### src/rtl/instr_fetch.sv
// Instruction fetch unit: requests one word at a time, holds it for decode, and
// computes the next PC. Define FETCH_ALIGN_CHECK_EN to trap misaligned JR targets.
module instr_fetch #(
  parameter logic [31:0] RESET_PC = 32'h0000_0000
) (
  input  logic        clk,
  input  logic        reset_n,
  output logic        imem_req,
  output logic [31:0] imem_addr,
  input  logic        imem_ack,
  input  logic [31:0] imem_rdata,
  output logic [31:0] instr,
  output logic [5:0]  opcode,
  output logic [5:0]  funct,
  output logic        instr_valid,
  input  logic        instr_accept,
  output logic [31:0] pc,
  output logic [31:0] pc_plus4,
  input  logic        Jump,
  input  logic        Branch,
  input  logic        JumpSel,
  input  logic        branch_taken,
  input  logic [31:0] jr_target,
  input  logic        halt,
  output logic        fetch_err
);

  typedef enum logic [1:0] {
    IDLE   = 2'd0,
    REQ    = 2'd1,
    HOLD   = 2'd2,
    HALTED = 2'd3
  } state_t;

  state_t      state_r;
  state_t      state_nxt_s;
  logic [31:0] pc_r;
  logic [31:0] instr_r;
  logic [31:0] pc_nxt_s;
  logic [31:0] jr_addr_s;
  logic [31:0] br_off_s;
  logic        jr_misalign_s;

`ifdef FETCH_ALIGN_CHECK_EN
  logic fetch_err_r;
  logic set_err_s;

  assign jr_addr_s     = jr_target;
  assign jr_misalign_s = Jump && JumpSel && (jr_target[1:0] != 2'b00);
  assign set_err_s     = (state_r == HOLD) && instr_accept && !halt && jr_misalign_s;
  assign fetch_err     = fetch_err_r;

  // Sticky misaligned-JR flag, cleared only by reset.
  always_ff @(posedge clk or negedge reset_n) begin
    if (!reset_n) begin
      fetch_err_r <= 1'b0;
    end else if (set_err_s) begin
      fetch_err_r <= 1'b1;
    end else begin
      fetch_err_r <= fetch_err_r;
    end
  end
`else
  // Low address bits of a JR target are simply dropped.
  assign jr_addr_s     = jr_target & 32'hFFFF_FFFC;
  assign jr_misalign_s = 1'b0;
  assign fetch_err     = 1'b0;
`endif

  // State register.
  always_ff @(posedge clk or negedge reset_n) begin
    if (!reset_n) begin
      state_r <= IDLE;
    end else begin
      state_r <= state_nxt_s;
    end
  end

  // Next-state logic; halt outranks any redirect when the instruction retires.
  always_comb begin
    state_nxt_s = state_r;
    case (state_r)
      IDLE:   state_nxt_s = REQ;
      REQ: begin
        if (imem_ack) begin
          state_nxt_s = HOLD;
        end else begin
          state_nxt_s = REQ;
        end
      end
      HOLD: begin
        if (!instr_accept) begin
          state_nxt_s = HOLD;
        end else if (halt || jr_misalign_s) begin
          state_nxt_s = HALTED;
        end else begin
          state_nxt_s = REQ;
        end
      end
      HALTED: state_nxt_s = HALTED;
      default: state_nxt_s = IDLE;
    endcase
  end

  // Handshake outputs decoded from the state register.
  always_comb begin
    imem_req    = 1'b0;
    instr_valid = 1'b0;
    case (state_r)
      REQ:     imem_req    = 1'b1;
      HOLD:    instr_valid = 1'b1;
      default: begin
        imem_req    = 1'b0;
        instr_valid = 1'b0;
      end
    endcase
  end

  assign br_off_s = {{14{instr_r[15]}}, instr_r[15:0], 2'b00};

  // Next-PC selection: JR, J, taken branch, then sequential.
  always_comb begin
    pc_nxt_s = pc_plus4;
    if (Jump && JumpSel) begin
      pc_nxt_s = jr_addr_s;
    end else if (Jump) begin
      pc_nxt_s = {pc_plus4[31:28], instr_r[25:0], 2'b00};
    end else if (Branch && branch_taken) begin
      pc_nxt_s = pc_plus4 + br_off_s;
    end else begin
      pc_nxt_s = pc_plus4;
    end
  end

  // Instruction capture on ack and PC update on retirement.
  always_ff @(posedge clk or negedge reset_n) begin
    if (!reset_n) begin
      pc_r    <= RESET_PC;
      instr_r <= 32'h0000_0000;
    end else begin
      if ((state_r == REQ) && imem_ack) begin
        instr_r <= imem_rdata;
      end else begin
        instr_r <= instr_r;
      end
      if ((state_r == HOLD) && (state_nxt_s == REQ)) begin
        pc_r <= pc_nxt_s;
      end else begin
        pc_r <= pc_r;
      end
    end
  end

  assign imem_addr = pc_r;
  assign pc        = pc_r;
  assign pc_plus4  = pc_r + 32'd4;
  assign instr     = instr_r;
  assign opcode    = instr_r[31:26];
  assign funct     = instr_r[5:0];

endmodule

### config.mk
export PLATFORM = asap7
export DESIGN_NAME = instr_fetch
export DESIGN_NICKNAME = d
export VERILOG_FILES = /design/src/rtl/instr_fetch.sv
export SDC_FILE = /design/constraint.sdc
export NUM_CORES = 1
export LEC_CHECK = 0
export ABC_AREA = 1
export BUFFER_PORTS_ARGS = -buffer_cell BUFx2_ASAP7_75t_R
export CAP_MARGIN = 25
export CORE_MARGIN = 2.5
export CORE_UTILIZATION = 29
export CORNER = TC
export DETAILED_ROUTE_END_ITERATION = 7
export PLACE_DENSITY = 0.56
export SKIP_LAST_GASP = 1
export SLEW_MARGIN = 25
export SYNTH_ARGS = -nofsm -noshare
export SYNTH_HDL_FRONTEND = slang
export SYNTH_SLANG_ARGS = --single-unit
### constraint.sdc
# times in ps, capacitances in fF
create_clock -name clk -period 510 [get_ports clk]
set_clock_uncertainty 20 [all_clocks]
set_input_delay 25.5 -clock clk [delete_from_list [all_inputs] [get_ports clk]]
set_output_delay 25.5 -clock clk [all_outputs]
set_load 5 [all_outputs]
==> metrics.md, run 1 <==
| Metric | Value |
|---|---|
| Setup crit end kind | register |
| Antenna diode count | 0 |
| HP Class | input port to register |
| Required @ worst endpoint | 539 ps |
| Pre-CTS setup slack | -4.03 ps |
| Vias | 10,100 |
| Reg clk slew, reported paths | 24 ps |
| Hold Crit Depth | 5 |
| Worst slew pin tran | 203 ps |
| Final setup margin | 13.5 ps |
| Max Clk Rate | 2.01 GHz |
| Hpwl dp | roughly 3000 µm |
| Crit path max-delay cell type | DFFASRHQNx1 |
| Commonest non-fill, non-tap cell in the layout | BUFx2 |
| Dpl cells | about 1,400 |
| Fraction of layout cells with a size suffix above 1 | 0.428 |
| Antenna-violating nets left | 0 |
| WHS | 5.33 ps |
| CP peak stage delay | 71 ps |
| Clock buffer depth | 2 |
| Crit share post-route | 0.974 |
| Number of nets in the layout | 1,510 |
| Ys async rst share | 1.00 |
| Unique masters post-synth | 38 |
| Placed inst area | 130 µm² |
| Arr. time, crit path | 525 ps |
| Drt initial violations | 141 |
| Final Cell Area | between 100 and 150 µm² |
| H-tree levels | 3 |
| Synth top area share | 0.221 |
| DRT M2 WL | ~1200 µm |
| Unrepaired setup endpoints after global routing | yes |
| Largest net degree at the start of global routing | 65 |
| WL M3 | 1800 µm |
| Routed wire length | 3650 µm |
| Finish-stage setup viols | 0 |
| Max-cap violations | 0 |
| Tmin final | 497 ps |
| Final Hold Viols | 0 |
| Critical path class | register to register |
| Total track usage | 0.0730 |
| Boundary pin count | around 220 |
| Most used cell, CP | NOR2x2 |
| Vias in the first global route | 9,409 |
| Avg Synthesized Cell Area | 0.112 µm² |
| Crit Path Max Fanout | 5 |
| Cells after synthesis | 977 |
| Number of CTS-inserted buffers | 9 |
| PortBufs | 206 |
| TritonRoute pass-1 iters | 4 |
| Slew headroom | 0.366 |
| Post-synthesis sequential area ratio | 0.221 |
| Area grow syn2layout | 35.0% |
| Warnings from Yosys | 1 |
| Post-Synthesis Cell Area | approximately 110 µm² |
| Grt ovf | 0 |
| Die Span X | 24.5 µm |
| #FFs+latches synth | 64 |
| First-pass GRT wire length | 5350 µm |
| Clk sink count | 64 |
| Post-detailed-route DRC marker count | 0 |
| Top_reg_cell synth | DFFASRHQNx1 |
| Crit start category | register |
| WP depth | 16 |
| Worst r2r path cells | 16 |
| DR vias/cell | 6.37 |
| Top post-synthesis cells by area | DFFASRHQNx1 22%, NAND2x1 9.8%, OAI21x1 9.7%, NOR2x1 9.6%, AOI21x1 7.0% |
| Pwr dens | 15,600 nW/µm² |
| CP Cell Sequence | NOR2x2, NAND2x2, NOR2x2, NAND2x2, NOR2x2, XOR2x2, XOR2x2, NOR2x2, NAND2x1, NOR2x1, NAND2x1, AND2x2, AOI21x1, NAND2x1, AOI21x1, OAI21x1 |
| Final non-filler cell total | 1,582 |
| Die span in y | 24.5 µm |
| DR WL/cell | around 2.3 µm |
| Max Slew Vio Count | 0 |
| WP buf/inv | 0 |
| CTS tree | built |
| Leakage | 111 nW |
| Most frequent cells in the layout | 392 x BUFx2, 144 x INVx1, 116 x NAND2x1 |
| CTS root buffer | BUFx4 |
| Status | finished, final reports clean |
| # rows | 71 |
| Core Util, Final | 0.399 |
| Die area | roughly 600 µm² |
| Core footprint | 372 µm² |
| Largest area contributor in the netlist | DFFASRHQNx1 |
| CP delay by family, top | simple AND/OR/NAND/NOR gates |
| Worst-Skew Late Latency | 68 ps |
| GPL Wtd Cong | 0.576 |
| Wire length on M4 | around 420 µm |
| Starting density of the core | 0.295 |
| Peak VDD IR | 2.65 mV |
timing repair:
item / in CTS / in global routing
gates resized for setup: 0 / 8
setup buffers: 1 / 21
pin swaps: 2 / 15
gates cloned: 0 / 0
hold buffers: 183 / 3
endpoints found under the setup margin: 2 / 17
hold endpoints to repair: 100 / 3
cell usage after synthesis (3+ instances only):
cell           n
AND2x2        27
AND3x1        11
AO21x1        77
AO221x1        6
AO22x1        10
AOI211x1       3
AOI21x1       66
AOI22x1        5
BUFx2         75
DFFASRHQNx1   64
INVx1        148
INVx2          4
NAND2x1      123
NAND2x2        4
NAND3x1       22
NOR2x1       120
NOR2x2         7
NOR3x1        11
OA211x2        3
OA21x2        32
OA22x2         3
OAI21x1       91
OR3x1          7
XOR2x2        38
where the power goes:
| group | switching, W | total [W] | leakage [nW] | internal (W) |
|---|---|---|---|---|
| clock network | 0.0000657 | 0.000119 | 2.23 | 0.0000529 |
| logic | 0.00115 | 0.00187 | 97.3 | 0.000722 |
| registers | 0.0000783 | 0.000326 | 11.0 | 0.000248 |
kinds of logic after synthesis:
| family | share of synthesized area |
|---|---|
| AOI/OAI and AO/OA | 0.303 |
| buffers and inverters | 0.116 |
| adders and majority gates | 0.00744 |
| and+or+nand+nor | 0.293 |
| xor gates and xnor gates | 0.0584 |
| other | 0.000797 |
| DFF | 0.221 |
path summary, 6_finish.rpt:
kind / from / to / slack [ps]
worst max-delay path: imem_addr[3] / imem_addr[22] / 13
worst min register to register: imem_addr[18] / imem_addr[18] / 56
max in group asynchronous: reset_n / imem_addr[4] / 395
min in group asynchronous: reset_n / imem_addr[19] / 10
worst min-delay path: imem_rdata[3] / instr[3] / 5
worst max register to register: imem_addr[3] / imem_addr[22] / 13
area by class of cell:
type	instances	area [µm²]
Fill cell	2014	223
Multi-Input combinational cell	678	73.6
Timing Repair Buffer	457	34.4
Sequential cell	64	24.3
Inverter	154	6.93
Tap cell	142	4.14
Tie cell	71	3.11
Clock buffer	11	1.33
Clock inverter	5	0.452
sequential cells by signal, summed over array words and instances, names as in the netlist:
register / count
instr: 32
state_r: 2
imem_addr: 30
routing by layer:
metal / global-route usage / vias up / part of all wire
M2: 0.144 / 5424 / 0.34
M3: 0.153 / 558 / 0.49
M6: 0 / 0 / 0
M5: 0.0238 / 0 / 0.054
M1: - / 3939 / -
M4: 0.0338 / 157 / 0.12
M7: 0 / - / 0
through the flow:
stage	total power [W]	setup TNS, ps
2_1_floorplan	0.00176	-126
3_3_place_gp	0.00209	0
3_5_place_dp	0.00210	-6.49
4_1_cts	0.00229	0
5_1_grt	0.00241	-6.98
6_report	0.00231	0
worst reg2reg max path, stage by stage, from the launching register on:
cell and delay (ps):
DFFASRHQNx1 71, NOR2x2 21, NAND2x2 27, NOR2x2 26
NAND2x2 34, NOR2x2 24, XOR2x2 37, XOR2x2 46
NOR2x2 21, NAND2x1 25, NOR2x1 15, NAND2x1 24
AND2x2 25, AOI21x1 10, NAND2x1 22, AOI21x1 14
OAI21x1 15
(Power assumes the default switching activity.)
==> inputs of run 2 (changes only) <==
--- a/config.mk
+++ b/config.mk
@@ -5,7 +5,7 @@
 export SDC_FILE = /design/constraint.sdc
 export NUM_CORES = 1
 export LEC_CHECK = 0
-export ABC_AREA = 1
+export ABC_AREA = 0
 export BUFFER_PORTS_ARGS = -buffer_cell BUFx2_ASAP7_75t_R
 export CAP_MARGIN = 25
 export CORE_MARGIN = 2.5
==> run 2 against run 1 <==
Net effect:
- first-iteration DRC count up 33%
- largest cell class unchanged
- largest power group is now the clock network
- register-to-register slack worse by 53 ps
- the run now ends with negative setup slack unresolved
- critical endpoint is now imem_addr[27]
- cell count down 2.4%
==> metrics.md, run 2 <==
| Metric | Value |
|---|---|
| Warnings from Yosys | 1 |
| Required @ worst endpoint | roughly 550 ps |
| Final Hold Viols | 0 |
| Reg clk slew, reported paths | around 27 ps |
| Max Clk Rate | 1.82 GHz |
| Clock buffer depth | 2 |
| Setup crit end kind | register |
| Leakage | between 150 and 200 nW |
| HP Class | input port to register |
| Arr. time, crit path | just under 600 ps |
| Total track usage | 0.0793 |
| Most numerous cell in the Yosys netlist | INVx1 |
| Fraction of layout cells with a size suffix above 1 | 0.559 |
| Finish-stage setup viols | 22 |
| Fill cell count | 1,855 |
| TritonRoute pass-1 iters | 6 |
| Synth top area share | 0.230 |
| DRT M2 WL | between 1000 and 1500 µm |
| Largest area contributor in the netlist | DFFASRHQNx1 |
| Post-detailed-route DRC marker count | 0 |
| Pwr dens | 2010 nW/µm² |
| Area grow syn2layout | 41.0% |
| Failing checks | negative setup slack |
| #FFs+latches synth | 64 |
| Tmin final | 549 ps |
| Status | finished with violations |
| Antenna diode count | 0 |
| Vias in the first global route | 9,756 |
| Grt ovf | 0 |
| Worst r2r path cells | 13 |
| Vias | 10,800 |
| Worst-Skew Late Latency | 68 ps |
| WL M3 | around 1900 µm |
| Commonest non-fill, non-tap cell in the layout | BUFx2 |
| Max reg flops | 32 |
| Final setup margin | -39.3 ps |
| # rows | 69 |
| Unrepaired setup endpoints after global routing | yes |
| Avg Synthesized Cell Area | 0.118 µm² |
| Number of nets in the layout | around 1,500 |
| Unique masters post-synth | 44 |
| Slew headroom | 0.395 |
| First-pass GRT wire length | 5730 µm |
| Cells after synthesis | 897 |
| Die Span X | 24.1 µm |
| Final Cell Area | approximately 150 µm² |
| Clk sink count | 64 |
| Max Slew Vio Count | 0 |
| CTS root buffer | BUFx4 |
| CTS tree | built |
| Worst slew pin tran | 194 ps |
| Ys async rst share | 1.00 |
| Crit start category | register |
| Wire length on M4 | 468 µm |
| Core footprint | 354 µm² |
| Post-synthesis sequential area ratio | 0.230 |
| Critical path class | register to register |
| Die span in y | 24.1 µm |
| Hold Crit Depth | 5 |
| Core Util, Final | 0.420 |
| Dpl cells | approximately 1,400 |
| Max-cap violations | 0 |
| Placed inst area | 135 µm² |
| Area occupied by multi-input gates | 68.8 µm² |
| Top_reg_cell synth | DFFASRHQNx1 |
| Final non-filler cell total | 1,544 |
| DR WL/cell | 2.56 µm |
| Antenna-violating nets left | 0 |
| Top post-synthesis cells by area | DFFASRHQNx1 23%, XNOR2x2 7.4%, AO21x1 7.3%, BUFx2 6.5%, NOR2x1 5.2% |
| PortBufs | around 210 |
| DR vias/cell | 6.97 |
| H-tree levels | 3 |
| Crit share post-route | 1.08 |
| Routed wire length | 3960 µm |
| Drt initial violations | around 190 |
| Setup tns final | -548 ps |
| Design Power | 0.000300 W |
| Peak VDD IR | 0.916 mV |
| Crit Path Max Fanout | 7 |
| Starting density of the core | 0.298 |
| Post-Synthesis Cell Area | 106 µm² |
| Register Area | 24.3 µm² |
| Boundary pin count | about 220 |
| Most frequent cells in the layout | 355 x BUFx2, 160 x BUFx3, 99 x INVx1 |
| Number of CTS-inserted buffers | 9 |
| Largest net degree at the start of global routing | 51 |
| GPL Wtd Cong | 0.574 |
| Synth cell count leaders | 100 x INVx1, 94 x BUFx2, 88 x AO21x1 |
| Die area | 580 µm² |
| Hpwl dp | around 3100 µm |
run 2: cell types whose count changed after synthesis, sizes merged, moves of 33 or more:
cell and delta:
AOI21 -48, INV -53, NAND2 -93, NOR2 -64, OA211 +33, OAI21 -77, OR3 +35, XNOR2 +50
XOR2 -34
run 2: cells by family after synthesis:
kind of cell               synth area share
AOI/OAI and AO/OA                     0.288
xor gates and xnor gates             0.0855
adders and majority gates            0.0126
buffers and inverters                 0.121
DFF                                   0.230
other                              0.000828
and+or+nand+nor                       0.263
run 2: layout make-up:
class | instances | area share
Timing Repair Buffer | 531 | 0.287
Inverter | 101 | 0.0299
Clock inverter | 6 | 0.00353
Tap cell | 138 | 0.0270
Multi-Input combinational cell | 623 | 0.462
Sequential cell | 64 | 0.163
Tie cell | 71 | 0.0209
Clock buffer | 10 | 0.00734
run 2: repair_timing:
action | in CTS | in global routing
hold buffers | 146 | 3
setup buffers | 8 | 1
gates cloned | 0 | 0
pin swaps | 26 | 5
resized for setup | 8 | 1
setup endpoints to repair | 28 | 25
endpoints found under the hold margin | 83 | 3
run 2: per-layer routing:
metal / GRT usage / vias to the layer above / share of wire
M6: 0 / 0 / 0
M3: 0.158 / 689 / 0.47
M2: 0.169 / 5939 / 0.37
M5: 0.0229 / 0 / 0.042
M1: - / 3998 / -
M4: 0.0362 / 134 / 0.12
M7: 0 / - / 0
run 2: metrics by stage:
step | setup WS, ps | hold WS (ps)
floorplan | -140 | -15.7
global placement | -41.7 | 30.1
detailed placement | -49.6 | 30.3
CTS | -34.8 | 0.573
global route | -50.3 | 0.835
finish | -39.3 | 4.91
run 2: critical path: stages, from the launching register on:
cell and delay [ps]:
DFFASRHQNx1 75, OR4x2 61, OR4x1 53, BUFx6f 30, OA211x2 34, OA222x2 35, AO32x1 35, OA211x2 42
AO21x1 26, OR3x1 30, AO21x1 26, XNOR2x1 22, OA211x2 32, AO21x1 21
run 2: where the power goes:
group	internal, W	switching, W	total [W]
registers	0.000110	0.000000859	0.000111
logic	0.0000384	0.0000387	0.0000773
clock network	0.0000442	0.0000679	0.000112
run 2: path summary, 6_finish.rpt:
path / startpoint / end / slack, ps
setup / recovery: imem_addr[3] / imem_addr[27] / -39
hold / removal: imem_rdata[5] / instr[5] / 5
setup reg to reg: imem_addr[3] / imem_addr[27] / -39
hold reg to reg: imem_addr[4] / imem_addr[4] / 57
max in group asynchronous: reset_n / instr[30] / 402
min in group asynchronous: reset_n / instr[12] / 9
==> inputs of run 3 (changes only) <==
--- a/config.mk
+++ b/config.mk
@@ -9,10 +9,10 @@
 export BUFFER_PORTS_ARGS = -buffer_cell BUFx2_ASAP7_75t_R
 export CAP_MARGIN = 25
 export CORE_MARGIN = 2.5
-export CORE_UTILIZATION = 29
+export CORE_UTILIZATION = 45
 export CORNER = TC
 export DETAILED_ROUTE_END_ITERATION = 7
-export PLACE_DENSITY = 0.56
+export PLACE_DENSITY = 0.77
 export SKIP_LAST_GASP = 1
 export SLEW_MARGIN = 25
 export SYNTH_ARGS = -nofsm -noshare
==> constraint.sdc (replaced) <==
# times in ps, capacitances in fF
create_clock -name clk -period 510 [get_ports clk]
set_clock_uncertainty 20 [all_clocks]
set_input_delay 76.5 -clock clk [delete_from_list [all_inputs] [get_ports clk]]
set_output_delay 76.5 -clock clk [all_outputs]
set_load 5 [all_outputs]
==> run 3 against run 2 <==
Net effect:
- the run still ends with negative setup slack unresolved
- worst hold slack better by 2.8 ps
- cell count down 11%
- design area shrank 5.5%
- global-route usage up 1.8 points
- sequential cell count did not move
- non-clock buffer count decreased by 141
- register-to-register slack better by 3 ps
- setup slack better by 3.2 ps
- maximum frequency increased by 0.59%
- critical endpoint unchanged
- largest power group unchanged
==> metrics.md, run 3 (synthesis results as in run 2) <==
| Metric | Value |
|---|---|
| Number of nets in the layout | 1,335 |
| Crit share post-route | 1.07 |
| Commonest non-fill, non-tap cell in the layout | BUFx2 |
| Unrepaired setup endpoints after global routing | yes |
| PortBufs | 206 |
| Wire length on M4 | 608 µm |
| Die area | between 400 and 500 µm² |
| Routed wire length | 3450 µm |
| Cts hold-fix bufs | 0 |
| Drt initial violations | between 200 and 300 |
| Arr. time, crit path | 588 ps |
| Antenna diode count | 0 |
| Worst slew pin tran | ~200 ps |
| CP delay by family, top | compound AO/OA/AOI/OAI gates |
| Die span in y | 20.3 µm |
| Crit start category | register |
| Clock buffer depth | 2 |
| WL M3 | 1590 µm |
| WP depth | 13 |
| Reg2Reg Launch Point | imem_addr[12] |
| Max reg flops | 32 |
| Vias | 10,200 |
| Clk sink count | 64 |
| H-tree levels | 3 |
| Fraction of layout cells with a size suffix above 1 | 0.526 |
| Required @ worst endpoint | 552 ps |
| Design Power | around 0.00029 W |
| Number of CTS-inserted buffers | 9 |
| Vias in the first global route | 9,120 |
| Crit Path Max Fanout | 7 |
| Peak VDD IR | roughly 1 mV |
| Final Hold Viols | 0 |
| Leakage | 168 nW |
| CP peak stage delay | 68 ps |
| Total track usage | 0.0971 |
| Failing checks | negative setup slack |
| Max Slew Vio Count | 0 |
| Post-detailed-route DRC marker count | 0 |
| CP Cell Sequence | OR4x2, BUFx3, OR4x2, OA211x2, OA222x2, AO32x1, OA211x2, AO21x1, OR3x1, AO21x1, XNOR2x1, OA211x2, AO21x1 |
| Pwr dens | roughly 2100 nW/µm² |
| DR vias/cell | ~7.4 |
| WP buf/inv | 1 |
| Setup crit end kind | register |
| Grt ovf | 0 |
| Finish-stage setup viols | 23 |
| Die Span X | just over 20 µm |
| DR WL/cell | 2.51 µm |
| Final setup margin | -36.1 ps |
| Tmin final | 546 ps |
| R2r setup slk | -36 ps |
| Reg clk slew, reported paths | between 20 and 25 ps |
| # rows | 56 |
| Starting density of the core | 0.457 |
| Max-cap violations | 0 |
| Max Clk Rate | approximately 1.8 GHz |
| HP Class | input port to register |
| Capture point of the critical path | imem_addr[27] |
| Worst-Skew Late Latency | 66 ps |
| Status | finished with violations |
| Hpwl dp | between 2000 and 3000 µm |
| Antenna-violating nets left | 0 |
| Fill cell count | 1,246 |
| Crit path max-delay cell type | DFFASRHQNx1 |
| WHS | 7.73 ps |
| Core footprint | 231 µm² |
| CTS tree | built |
| Area grow syn2layout | 33.2% |
| Crit Reg-Reg Endpoint | imem_addr[27] |
| DRT M2 WL | 1060 µm |
| Critical Path Source | imem_addr[12] |
| GPL Wtd Cong | 0.579 |
| Most frequent cells in the layout | 198 x BUFx2, 160 x BUFx3, 95 x INVx1 |
| Largest net degree at the start of global routing | 60 |
| CTS root buffer | BUFx4 |
| Critical path class | register to register |
| TritonRoute pass-1 iters | 4 |
| First-pass GRT wire length | 5060 µm |
| Pre-CTS setup slack | -40.7 ps |
| Boundary pin count | 216 |
| Worst r2r path cells | 13 |
| Slew headroom | 0.383 |
==> run 3: cell types whose count changed in the layout (fill, tap and decap cells not counted), moves of 5 or more <==
cell and change:
BUFx6f +15, BUFx2 -157, NOR2x2 +5, NOR2x1 -5
==> run 3: timing repair <==
item,in CTS,in global routing
setup buffers,22,11
endpoints found under the setup margin,32,33
cloned,0,0
resized for setup,44,35
pin swaps,59,34
==> run 3: metal layers <==
| metal | vias up | global-route usage | share of wire |
|---|---|---|---|
| M7 | - | 0 | 0 |
| M6 | 0 | 0 | 0 |
| M5 | 0 | 0.0368 | 0.057 |
| M4 | 143 | 0.0588 | 0.18 |
| M3 | 892 | 0.187 | 0.46 |
| M2 | 5436 | 0.195 | 0.31 |
| M1 | 3715 | - | - |
==> run 3: worst min path at each step <==
stage                        start       endpoint  slack [ps]  depth (start not counted)
finish              imem_rdata[27]      instr[27]           8                          2
global route        imem_rdata[27]      instr[27]           1                          2
CTS                 imem_rdata[27]      instr[27]           4                          2
detailed placement   imem_addr[22]  imem_addr[22]          55                          1
global placement     imem_addr[22]  imem_addr[22]          54                          1
floorplan                  reset_n  imem_addr[10]          35                          0
==> run 3: power by group <==
group | internal, W | total (W) | switching [W]
logic | 0.0000255 | 0.0000596 | 0.0000340
clock network | 0.0000531 | 0.000118 | 0.0000651
registers | 0.000110 | 0.000111 | 0.000000878
==> run 3: final cells by class <==
| type | count | area [µm²] | share of cell area |
|---|---|---|---|
| tie | 71 | 3.11 | 0.0221 |
| clock inverter | 5 | 0.452 | 0.00321 |
| timing repair buffer | 390 | 33.6 | 0.239 |
| tap | 112 | 3.27 | 0.0232 |
| sequential | 64 | 24.3 | 0.172 |
| inverter | 101 | 4.52 | 0.0321 |
| clock buffer | 11 | 1.33 | 0.00943 |
| multi-input combinational | 623 | 70.2 | 0.499 |
==> run 3: through the flow <==
step	std cells	utilization	area (µm²)	TNS [ps]
finish	1377	0.609	141	-452
global route	1377	0.609	141	-785
CTS	1367	0.599	138	-388
detailed placement	1330	0.574	133	-553
global placement	1330	0.574	133	-421
floorplan	966	-	109	-1939
